--- src/rtl/qdec_pkg.sv ---
// Shared phase encoding and mode constants for the quadrature step decoder.
// Optional stability filter is enabled by defining QDEC_FILTER_EN.
package qdec_pkg;

    // Encodings equal the raw {A, B} sample so a sample casts straight to phase_t.
    typedef enum logic [1:0] {
        PH_00 = 2'b00,
        PH_01 = 2'b01,
        PH_11 = 2'b11,
        PH_10 = 2'b10
    } phase_t;

    localparam int MODE_X1 = 1;
    localparam int MODE_X2 = 2;
    localparam int MODE_X4 = 4;

    function automatic phase_t next_up(input phase_t p);
        phase_t n;
        n = PH_01;
        case (p)
            PH_00: n = PH_01;
            PH_01: n = PH_11;
            PH_11: n = PH_10;
            PH_10: n = PH_00;
            default: n = PH_01;
        endcase
        return n;
    endfunction

endpackage

--- src/rtl/qdec_sync_filter.sv ---
// Two-flop synchronizer for one encoder phase; with QDEC_FILTER_EN a stability filter
// follows it. Latency 2 clk, plus FILTER_LEN clk when filtered.
module qdec_sync_filter
`ifdef QDEC_FILTER_EN
#(
    parameter int FILTER_LEN = 3
)
`endif
(
    input  logic clk,
    input  logic reset,
    input  logic i_async,
    output logic o_ph
);

    logic r_meta;
    logic r_sync;

    always_ff @(posedge clk) begin
        if (reset) begin
            r_meta <= 1'b0;
            r_sync <= 1'b0;
        end else begin
            r_meta <= i_async;
            r_sync <= r_meta;
        end
    end

`ifdef QDEC_FILTER_EN
    localparam int CW = (FILTER_LEN > 1) ? $clog2(FILTER_LEN) : 1;

    logic          r_filt;
    logic [CW-1:0] r_cnt;

    // r_cnt counts consecutive samples disagreeing with r_filt; the last one flips it.
    always_ff @(posedge clk) begin
        if (reset) begin
            r_filt <= 1'b0;
            r_cnt  <= '0;
        end else if (r_sync == r_filt) begin
            r_cnt <= '0;
        end else if (r_cnt == CW'(FILTER_LEN - 1)) begin
            r_filt <= r_sync;
            r_cnt  <= '0;
        end else begin
            r_cnt <= r_cnt + 1'b1;
        end
    end

    assign o_ph = r_filt;
`else
    assign o_ph = r_sync;
`endif

endmodule

--- src/rtl/quad_step_decoder.sv ---
// Quadrature A/B decoder producing one-clk step strobes with direction and an error counter.
// Latency 3 clk from input sample to enable (3+FILTER_LEN with QDEC_FILTER_EN defined).
module quad_step_decoder
    import qdec_pkg::*;
#(
    parameter int MODE       = 4,
    parameter int ERR_W      = 8,
    parameter int FILTER_LEN = 3
)(
    input  logic             clk,
    input  logic             reset,
    input  logic             a_in,
    input  logic             b_in,
    output logic             enable,
    output logic             up_down,
    output logic             err,
    output logic [ERR_W-1:0] err_cnt
);

    // An unsupported configuration never emits steps.
    localparam bit CFG_OK = ((MODE == MODE_X1) || (MODE == MODE_X2) || (MODE == MODE_X4))
                            && (FILTER_LEN >= 1);

    logic             w_a;
    logic             w_b;
    phase_t           w_cur;
    logic [1:0]       w_diff;
    logic             w_legal;
    logic             w_illegal;
    logic             w_up;
    logic             w_qual;

    phase_t           r_prev;
    logic [1:0]       r_prime;
    logic             r_enable;
    logic             r_up_down;
    logic             r_err;
    logic [ERR_W-1:0] r_err_cnt;

`ifdef QDEC_FILTER_EN
    qdec_sync_filter #(.FILTER_LEN(FILTER_LEN)) u_sync_a (
        .clk(clk), .reset(reset), .i_async(a_in), .o_ph(w_a)
    );
    qdec_sync_filter #(.FILTER_LEN(FILTER_LEN)) u_sync_b (
        .clk(clk), .reset(reset), .i_async(b_in), .o_ph(w_b)
    );
`else
    qdec_sync_filter u_sync_a (
        .clk(clk), .reset(reset), .i_async(a_in), .o_ph(w_a)
    );
    qdec_sync_filter u_sync_b (
        .clk(clk), .reset(reset), .i_async(b_in), .o_ph(w_b)
    );
`endif

    always_comb begin
        w_cur     = phase_t'({w_a, w_b});
        w_diff    = w_cur ^ r_prev;
        w_legal   = ^w_diff;
        w_illegal = &w_diff;
        w_up      = (w_cur == next_up(r_prev));
        // Entry into 00 qualifies in every legal mode; X2 adds 11, X4 takes everything.
        w_qual    = CFG_OK && ((MODE == MODE_X4)
                               || ((MODE == MODE_X2) && (w_cur == PH_11))
                               || (w_cur == PH_00));
    end

    always_ff @(posedge clk) begin
        if (reset) begin
            r_prev    <= PH_00;
            r_prime   <= 2'd3;
            r_enable  <= 1'b0;
            r_up_down <= 1'b1;
            r_err     <= 1'b0;
            r_err_cnt <= '0;
        end else begin
            r_enable <= 1'b0;
            r_err    <= 1'b0;
            // prev follows cur in every case: idle, silent step, step and resync after a jump.
            r_prev   <= w_cur;
            if (r_prime != 2'd0) begin
                r_prime <= r_prime - 2'd1;
            end else if (w_illegal) begin
                r_err <= 1'b1;
                if (r_err_cnt != {ERR_W{1'b1}}) begin
                    r_err_cnt <= r_err_cnt + 1'b1;
                end
            end else if (w_legal && w_qual) begin
                r_enable  <= 1'b1;
                r_up_down <= w_up;
            end
        end
    end

    assign enable  = r_enable;
    assign up_down = r_up_down;
    assign err     = r_err;
    assign err_cnt = r_err_cnt;

endmodule

--- config.mk ---
export PLATFORM = ihp-sg13g2
export DESIGN_NAME = quad_step_decoder
export DESIGN_NICKNAME = d
export VERILOG_FILES = /design/src/rtl/qdec_pkg.sv /design/src/rtl/qdec_sync_filter.sv /design/src/rtl/quad_step_decoder.sv
export SDC_FILE = /design/constraint.sdc
export NUM_CORES = 1
export LEC_CHECK = 0
export BUFFER_PORTS_ARGS = -buffer_cell sg13g2_buf_2
export CELL_PAD_IN_SITES_DETAIL_PLACEMENT = 0
export CELL_PAD_IN_SITES_GLOBAL_PLACEMENT = 1
export CORE_AREA = 18 18 81 84
export DETAILED_ROUTE_END_ITERATION = 8
export DIE_AREA = 0 0 99 102
export GPL_TIMING_DRIVEN = 0
export PLACE_DENSITY_LB_ADDON = 0.12
export SETUP_SLACK_MARGIN = 0.3
export SLEW_MARGIN = 20
export SYNTH_ARGS = -nofsm -noshare
export SYNTH_HDL_FRONTEND = slang
export SYNTH_SLANG_ARGS = --single-unit
--- constraint.sdc ---
create_clock -name clk -period 2.2 [get_ports clk]
set_input_delay 0.11 -clock clk [delete_from_list [all_inputs] [get_ports clk]]
set_output_delay 0.11 -clock clk [all_outputs]
set_load 0.01 [all_outputs]
==> results.sh, run 1 <==
export IMPL_cts_clk_slew_worst_paths_ps=60
export IMPL_grt_start_max_net_pins=9
export IMPL_cts_sinks=19
export IMPL_synth_seq_cells=19
export IMPL_hold_buffers=0
export IMPL_start_util_pct=39.19
export IMPL_path_class="register to register"
export IMPL_leakage_nw=137.3
export IMPL_finalSetupViolations=0
export IMPL_crit_required_ps=2260
export IMPL_netlist_area_leader_share_pct=59.24
export IMPL_place_congestion=0.4703
export IMPL_area_delta_synth_final_pct=20.44
export IMPL_cts_buffers=5
export IMPL_drv_fanout=0
export IMPL_routed_wl_um=2291
export IMPL_clk_path_buf_depth=2
export IMPL_rows=17
export IMPL_ant_nets=0
export IMPL_grt_pass1_wl_um=3765
export IMPL_r2r_cells=5
export IMPL_final_nets=127
export IMPL_root_buffer="buf_2"
export IMPL_clkLatencyLatePin_ps=190
export IMPL_vias=621
export IMPL_portBuffers=13
export IMPL_drt_initial_drc_count=12
export IMPL_final_area_sq_um=1892
export IMPL_period_share_pct=50.20
export IMPL_cts_tree="built"
export IMPL_path_max_fanout=8
export IMPL_cp_slowest_stage_delay_ps=210
export IMPL_fmax_ghz=0.9054
export IMPL_overflow=0
export IMPL_post_dp_cell_area_sq_um=1842
export IMPL_tap_cells=0
export IMPL_worst_pin_slew_ps=236.2
export IMPL_rsz0062_at_grt="false"
export IMPL_vdd_drop_max_v=0.002344
export IMPL_syn_instance_count=82
export IMPL_synth_largest_area_cell="dfrbpq_1"
export IMPL_hp_class="input port to register"
export IMPL_htree_levels=2
export IMPL_crit_end="err_cnt[5]"
export IMPL_place_ws_ps=1094
export IMPL_cts_setup_buffers=0
export IMPL_cp_arrival_ps=1160
export IMPL_crit_path_start_kind="register"
export IMPL_crit_path_end_kind="register"
export IMPL_coreArea_sq_um=4010
export IMPL_fill_cells=240
export IMPL_syn_avg_cell_area_sq_um=19.16
export IMPL_reg2reg_to="err_cnt[5]"
export IMPL_via_per_inst=5.090
export IMPL_hold_violations=0
export IMPL_setup_ws_ps=1096
export IMPL_fp_dieW_um=99
export IMPL_synthTopCellsByArea="dfrbpq_1 (59%), nor2b_1 (5.8%), a21oi_1 (4.6%), nor3_1 (2.9%), and4_1 (2.8%)"
export IMPL_ff2ff_setup_slack_ps=1100
export IMPL_yosys_warnings=1
export IMPL_powerDensity_nw_per_um2=324.7
export IMPL_synth_yosys_seq_area_share_pct=59.24
export IMPL_reg2reg_from="r_prime[1]"
export IMPL_dp_hpwl_um=1726
export IMPL_grt_use_total_pct=3.588
export IMPL_postCtsResizedCells=0
export IMPL_cap_violations=0
export IMPL_io_pins=15
export IMPL_status="completed"
export IMPL_critical_path_slowest_cell="dfrbpq_1"
export IMPL_antenna_found_initial=0
export IMPL_drive_above_1_share_pct=18.03
export IMPL_post_route_min_period_ps=1105
export IMPL_crit_chain="or2_2 -> nor3_2 -> buf_1 -> nand3_1 -> a221oi_1"
export IMPL_totalPowerFinal_uw=614.5
export IMPL_tns_ps=0
export IMPL_die_height_um=102
export IMPL_relSlewSlack_pct=90.58
export IMPL_startpoint="r_prime[1]"
export IMPL_routedWlPerCell_um=18.78
export IMPL_die_area_sq_um=10100
export IMPL_drc=0
export IMPL_ys_types=24
export IMPL_drt_pass1_iter_count=2
export IMPL_final_util_pct=47.19
export IMPL_final_max_slew_viol_count=0
export IMPL_fin_worst_skew_ps=7.437
export IMPL_grt_pass1_vias=658
export IMPL_antenna_cells=0
export IMPL_synthesis_area_sq_um=1571
per-stage QoR:
stage	hold WS [ps]	cells
floorplan	200.1	100
global placement	249.4	113
detailed placement	250.8	116
CTS	50.58	122
global route	36.82	122
finish	62.60	122
layout by cell type, fill, tap and decap left out, types with 2 or more instances in the layout:
master | Yosys | layout
dfrbpq_1 | 19 | 19
nand2_1 | 4 | 4
a21oi_1 | 8 | 8
nor2b_1 | 10 | 10
nand4_1 | 2 | 2
inv_1 | 4 | 5
tiehi | 1 | 19
nand3_1 | 2 | 2
xnor2_1 | 3 | 3
and4_1 | 3 | 3
xor2_1 | 2 | 2
nor2_1 | 3 | 3
o21ai_1 | 3 | 3
buf_2 | 0 | 18
nor3_1 | 5 | 5
a21o_1 | 2 | 2
buf_1 | 2 | 5
or2_1 | 2 | 2
area by class of cell:
| cell class | instances | area [sq um] | share of cell area (%) |
|---|---|---|---|
| Inverter | 4 | 21.77 | 1.151 |
| Sequential cell | 19 | 930.8 | 49.19 |
| Buffer | 2 | 14.52 | 0.7670 |
| Multi-Input combinational cell | 56 | 596.9 | 31.54 |
| Tie cell | 19 | 137.9 | 7.287 |
| Clock buffer | 5 | 45.36 | 2.397 |
| Clock inverter | 1 | 5.443 | 0.2876 |
| Timing Repair Buffer | 16 | 139.7 | 7.383 |
worst max-delay path, delay by kind of cell, from the launching register on:
kind                   cells  cell delay (ps)
buffers and inverters      1              190
flip-flops                 1              210
AND/OR/NAND/NOR            3              420
AO/OA/AOI/OAI              1              150
worst min-delay path by stage:
stage / startpoint / end / depth (start not counted)
floorplan: a_in / u_sync_a.r_meta / 1
global placement: u_sync_a.r_meta / u_sync_a.o_ph / 1
detailed placement: u_sync_a.r_meta / u_sync_a.o_ph / 1
CTS: a_in / u_sync_a.r_meta / 2
global route: a_in / u_sync_a.r_meta / 2
finish: b_in / u_sync_b.r_meta / 2
synthesized netlist by cell type:
cell type  number
dfrbpq_1       19
mux2_1          1
nor3_1          5
nand2_1         4
and4_1          3
and2_1          1
tiehi           1
nand3_1         2
nor4_2          1
or2_1           2
xnor2_1         3
xor2_1          2
buf_1           2
a221oi_1        1
a21oi_1         8
nor2_1          3
nand4_1         2
a21o_1          2
nor2b_1        10
nor3_2          1
or2_2           1
mux2_2          1
inv_1           4
o21ai_1         3
registers in the layout, summed over array words and instances (netlist names):
| name | count |
|---|---|
| enable | 1 |
| err | 1 |
| err_cnt | 8 |
| r_prev | 2 |
| r_prime | 2 |
| u_sync_a.o_ph | 1 |
| u_sync_a.r_meta | 1 |
| u_sync_b.o_ph | 1 |
| u_sync_b.r_meta | 1 |
| up_down | 1 |
routing by layer:
layer	wire (um)	global-route usage (%)
Metal5	0	0
Metal3	1059	6.243
Metal2	1224	8.275
Metal4	7	0
cell families after synthesis:
group	Yosys count	synth area share, %
muxes	2	2.425
DFF	19	59.24
AOI/OAI and AO/OA	14	8.891
xor gates and xnor gates	5	4.619
other	1	0.4619
and+or+nand+nor	35	22.06
buffers and inverters	6	2.309
report_power, final:
group | internal, mW | total [mW] | switching, mW
clock network | 0.0465 | 0.121 | 0.0743
registers | 0.468 | 0.472 | 0.00338
logic | 0.00942 | 0.0220 | 0.0126
No activity file was read; power rests on OpenSTA's default activity.
==> run 2: changes to the inputs <==
- clock period: 2.2 -> 1.02 ns (I/O delays scaled with it)
==> results.sh, run 2 (same netlist as run 1, synthesis figures left out) <==
export IMPL_totalPowerFinal_mw=1.377
export IMPL_rows=17
export IMPL_routed_wl_um=2682
export IMPL_grt_use_total_pct=4.088
export IMPL_fill_cells=235
export IMPL_final_max_slew_viol_count=0
export IMPL_ant_nets=0
export IMPL_relSlewSlack_pct=91.29
export IMPL_place_inst=116
export IMPL_portBuffers=13
export IMPL_largest_reg_flops=8
export IMPL_holdPathStages=2
export IMPL_multiInputGateArea_sq_um=627.8
export IMPL_cts_buffers=5
export IMPL_reg2reg_to="err_cnt[0]"
export IMPL_place_ws_ps=-71.46
export IMPL_grt_pass1_wl_um=4305
export IMPL_clkLatencyLatePin_ps=200
export IMPL_path_class="register to register"
export IMPL_crit_required_ps=1090
export IMPL_wl_metal3_um=1088
export IMPL_wl_metal2_um=1565
export IMPL_status="completed"
export IMPL_fmax_ghz=1.019
export IMPL_layout_commonest_cell="buf_1"
export IMPL_vias=692
export IMPL_powerDensity_nw_per_um2=633.0
export IMPL_worst_pin_slew_ps=218.4
export IMPL_routedWlPerCell_um=18.24
export IMPL_fin_worst_skew_ps=4.195
export IMPL_die_area_sq_um=10100
export IMPL_cts_sinks=19
export IMPL_clk_path_buf_depth=2
export IMPL_dp_hpwl_um=1814
export IMPL_drt_initial_drc_count=25
export IMPL_cts_clk_slew_worst_paths_ps=60
export IMPL_crit_path_end_kind="register"
export IMPL_drc=0
export IMPL_drive_above_1_share_pct=31.29
export IMPL_die_height_um=102
export IMPL_ff2ff_setup_slack_ps=40
export IMPL_leakage_nw=123.0
export IMPL_antenna_found_initial=0
export IMPL_hp_class="input port to register"
export IMPL_start_util_pct=39.19
export IMPL_fp_dieW_um=99
export IMPL_reg2reg_from="err_cnt[2]"
export IMPL_path_max_fanout=7
export IMPL_htree_levels=2
export IMPL_overflow=0
export IMPL_tap_cells=0
export IMPL_vdd_drop_max_v=0.005373
export IMPL_drv_fanout=0
export IMPL_final_util_pct=54.25
export IMPL_io_pins=15
export IMPL_coreArea_sq_um=4010
export IMPL_r2r_cells=6
export IMPL_via_per_inst=4.707
export IMPL_grt_start_max_net_pins=9
export IMPL_seqCellArea_sq_um=954.4
export IMPL_detailroute_wirelength_metal4_um=28
export IMPL_cp_arrival_ps=1050
export IMPL_drt_pass1_iter_count=4
export IMPL_crit_path_start_kind="register"
export IMPL_grt_pass1_vias=728
export IMPL_mostFrequentLayoutCells="buf_1 (23), buf_2 (21), tiehi (19)"
export IMPL_holdPathEnd="r_prime[0]"
export IMPL_post_route_min_period_ps=980.9
export IMPL_finalSetupViolations=0
export IMPL_rsz0062_at_grt="true"
export IMPL_area_delta_synth_final_pct=38.45
export IMPL_root_buffer="buf_2"
export IMPL_setup_ws_ps=39.07
export IMPL_period_share_pct=96.17
export IMPL_cts_tree="built"
export IMPL_place_congestion=0.4700
export IMPL_min_from="reset"
export IMPL_hold_ws_ps=42.35
export IMPL_hold_violations=0
export IMPL_cap_violations=0
export IMPL_finalNonFillerCells=147
export IMPL_final_nets=150
export IMPL_antenna_cells=0
-- run 2: final cells by class --
class / count / area share (%)
clock buffers: 7 / 2.752
flip-flops and latches: 19 / 43.87
plain buffers: 2 / 0.6672
multi-input cells: 56 / 28.86
clock inverters: 1 / 0.2502
inverters: 4 / 1.001
repair buffers: 39 / 16.26
tie cells: 19 / 6.339
-- run 2: how the worst max path moves through the flow --
| stage | slack [ps] | start | to |
|---|---|---|---|
| global placement | -30 | r_prime[1] | err_cnt[0] |
| finish | 40 | err_cnt[2] | err_cnt[0] |
| floorplan | 80 | u_sync_a.o_ph | err_cnt[0] |
| detailed placement | -70 | r_prev[1] | err_cnt[0] |
| global route | -1 | r_prime[1] | err_cnt[5] |
| CTS | 40 | r_prev[0] | err_cnt[2] |
-- run 2: power by group --
part / internal [mW] / switching (mW) / total, mW
Clock: 0.122 / 0.168 / 0.291
Sequential: 1.01 / 0.00473 / 1.02
Combinational: 0.0319 / 0.0355 / 0.0673
Total: 1.17 / 0.208 / 1.38
-- run 2: routing by layer --
| layer | GRT usage, % | up-vias | share of wire [%] |
|---|---|---|---|
| Metal1 | - | 409 | - |
| Metal2 | 10.39 | 279 | 58 |
| Metal3 | 6.355 | 4 | 41 |
| Metal4 | 0 | 0 | 1.0 |
| Metal5 | 0 | - | 0 |
-- run 2: repair_timing --
item	4_1_cts	5_1_grt
endpoints found under the hold margin	2	0
hold buffers	2	0
setup endpoints to repair	10	11
setup buffers	16	5
resized for setup	13	5
pin swaps	11	10
-- run 2: critical path: stages (launching register included) --
cell	delay (ps)
dfrbpq_2	230
nand4_1	150
buf_1	100
buf_1	70
o21ai_1	90
mux2_2	110
nor2b_1	100
-- run 2: per-stage QoR --
step / area, sq um / TNS [ps]
global route: 2175 / -2.258
floorplan: 1716 / 0
finish: 2175 / 0
CTS: 2114 / 0
global placement: 1834 / -27.39
detailed placement: 1856 / -107.7
==> run 3: changes to the inputs <==
- CELL_PAD_IN_SITES_DETAIL_PLACEMENT: 0 -> unset
- CELL_PAD_IN_SITES_GLOBAL_PLACEMENT: 1 -> unset
==> results.sh, run 3 (same netlist as run 1, synthesis figures left out) <==
export IMPL_holdPathEnd="r_prime[1]"
export IMPL_cp_arrival_ps=1060
export IMPL_antenna_found_initial=0
export IMPL_holdPathStages=2
export IMPL_via_per_inst=4.924
export IMPL_antenna_cells=0
export IMPL_r2r_cells=4
export IMPL_grt_pass1_wl_um=4197
export IMPL_clock_power_share_pct=20.8
export IMPL_cap_violations=0
export IMPL_vias=714
export IMPL_drv_fanout=0
export IMPL_start_util_pct=39.19
export IMPL_crit_required_ps=1100
export IMPL_routedWlPerCell_um=18.63
export IMPL_cts_buffers=5
export IMPL_worst_pin_slew_ps=236.1
export IMPL_place_ws_ps=-40.47
export IMPL_wl_metal2_um=1604
export IMPL_rsz0062_at_grt="true"
export IMPL_mostFrequentLayoutCells="buf_2 (23), buf_1 (20), tiehi (19)"
export IMPL_relSlewSlack_pct=90.58
export IMPL_period_share_pct=96.21
export IMPL_path_class="register to register"
export IMPL_detailroute_wirelength_metal4_um=75
export IMPL_place_congestion=0.4511
export IMPL_crit_chain="or2_2 -> nor4_2 -> mux2_1 -> nor2b_1"
export IMPL_die_area_sq_um=10100
export IMPL_drt_initial_drc_count=40
export IMPL_ant_nets=0
export IMPL_hold_ws_ps=54.14
export IMPL_root_buffer="buf_2"
export IMPL_reg2reg_from="r_prime[1]"
export IMPL_tap_cells=0
export IMPL_p_comb_share_pct=4.6
export IMPL_setup_ws_ps=38.62
export IMPL_dp_hpwl_um=1787
export IMPL_critical_path_slowest_cell="nor4_2"
export IMPL_tns_ps=0
export IMPL_powerDensity_nw_per_um2=636.6
export IMPL_path_max_fanout=4
export IMPL_grt_pass1_vias=689
export IMPL_die_height_um=102
export IMPL_portBuffers=13
export IMPL_final_max_slew_viol_count=0
export IMPL_routed_wl_um=2702
export IMPL_ff2ff_setup_slack_ps=40
export IMPL_switchingPower_uw=200.9
export IMPL_cts_tree="built"
export IMPL_p_int_mw=1.167
export IMPL_p_sw_share_pct=14.69
export IMPL_fmax_ghz=1.019
export IMPL_clkLatencyLatePin_ps=190
export IMPL_area_delta_synth_final_pct=36.72
export IMPL_hold_violations=0
export IMPL_hp_class="input port to register"
export IMPL_grt_start_max_net_pins=9
export IMPL_drt_pass1_iter_count=4
export IMPL_drive_above_1_share_pct=31.03
export IMPL_cp_slowest_stage_delay_ps=240
export IMPL_fp_dieW_um=99
export IMPL_final_nets=148
export IMPL_layout_commonest_cell="buf_2"
export IMPL_overflow=0
export IMPL_post_route_min_period_ps=981.4
export IMPL_wl_metal3_um=1022
export IMPL_totalPowerFinal_mw=1.368
export IMPL_cts_sinks=19
export IMPL_io_pins=15
export IMPL_fin_worst_skew_ps=8.072
export IMPL_clk_path_buf_depth=2
export IMPL_htree_levels=2
export IMPL_crit_path_end_kind="register"
export IMPL_grt_use_total_pct=3.932
export IMPL_largest_reg_flops=8
export IMPL_finalSetupViolations=0
export IMPL_crit_path_start_kind="register"
export IMPL_reg2reg_to="err_cnt[2]"
export IMPL_min_from="reset"
export IMPL_vdd_drop_max_v=0.005051
export IMPL_coreArea_sq_um=4010
export IMPL_drc=0
export IMPL_final_util_pct=53.57
export IMPL_leakage_nw=124.1
export IMPL_fill_cells=237
export IMPL_cts_clk_slew_worst_paths_ps=60
export IMPL_share_seq_of_total_power_pct=74.6
export IMPL_status="completed"
export IMPL_rows=17
[run 3: cell count changes in the layout (fill, tap and decap cells not counted)]
| cell | change |
|---|---|
| buf_4 | -1 |
| nor2b_2 | -1 |
| nor2b_1 | +1 |
| buf_2 | +2 |
| a21oi_2 | -1 |
| a21oi_1 | +1 |
| buf_1 | -3 |
[run 3: layout make-up]
cell class,count,area [sq um],area share [%]
buffer,2,14.52,0.6757
timing repair buffer,37,335.7,15.62
tie,19,137.9,6.419
clock inverter,1,5.443,0.2534
sequential,19,954.4,44.43
multi-input combinational,56,618.7,28.80
inverter,4,21.77,1.014
clock buffer,7,59.88,2.787
[run 3: power groups by stage]
stage | logic (mW) | registers, mW | clock network, mW
2_1_floorplan | 0.0354 | 1.03 | 0
3_3_place_gp | 0.0443 | 1.03 | 0
3_5_place_dp | 0.0460 | 1.04 | 0
4_1_cts | 0.0572 | 1.02 | 0.296
5_1_grt | 0.0706 | 1.02 | 0.334
6_report | 0.0623 | 1.02 | 0.285
[run 3: what timing repair did]
| action | in CTS | in global routing |
|---|---|---|
| hold endpoints to repair | 2 | 0 |
| endpoints found under the setup margin | 10 | 12 |
| resized for setup | 12 | 4 |
| pin swaps | 10 | 11 |
| setup buffers | 12 | 7 |
| hold buffers | 2 | 0 |
[run 3: how the worst max path moves through the flow]
stage | start | to | slack [ps] | cells after the start
detailed placement | r_prime[0] | err_cnt[0] | -40 | 5
global placement | r_prime[1] | err_cnt[0] | -5 | 4
global route | r_prev[0] | err_cnt[5] | -6 | 5
finish | r_prime[1] | err_cnt[2] | 40 | 4
floorplan | u_sync_a.o_ph | err_cnt[0] | 80 | 4
CTS | r_prime[0] | err_cnt[2] | 50 | 4
[run 3: metrics by stage]
| step | cells | area (sq um) |
|---|---|---|
| 2_1_floorplan | 100 | 1716 |
| 3_3_place_gp | 113 | 1834 |
| 3_5_place_dp | 116 | 1856 |
| 4_1_cts | 138 | 2077 |
| 5_1_grt | 145 | 2148 |
| 6_report | 145 | 2148 |
[run 3: metal layers]
metal   global-route usage [%]  share of wire [%]
Metal2                   10.01                 59
Metal3                   6.094                 38
Metal4                       0                2.8
Metal5                       0                  0
[run 3: worst max-delay path: cells and delay by family (launching register included)]
family / cells / cell delay (ps)
AND/OR/NAND/NOR: 3 / 470
flip-flops: 1 / 190
multiplexers: 1 / 210
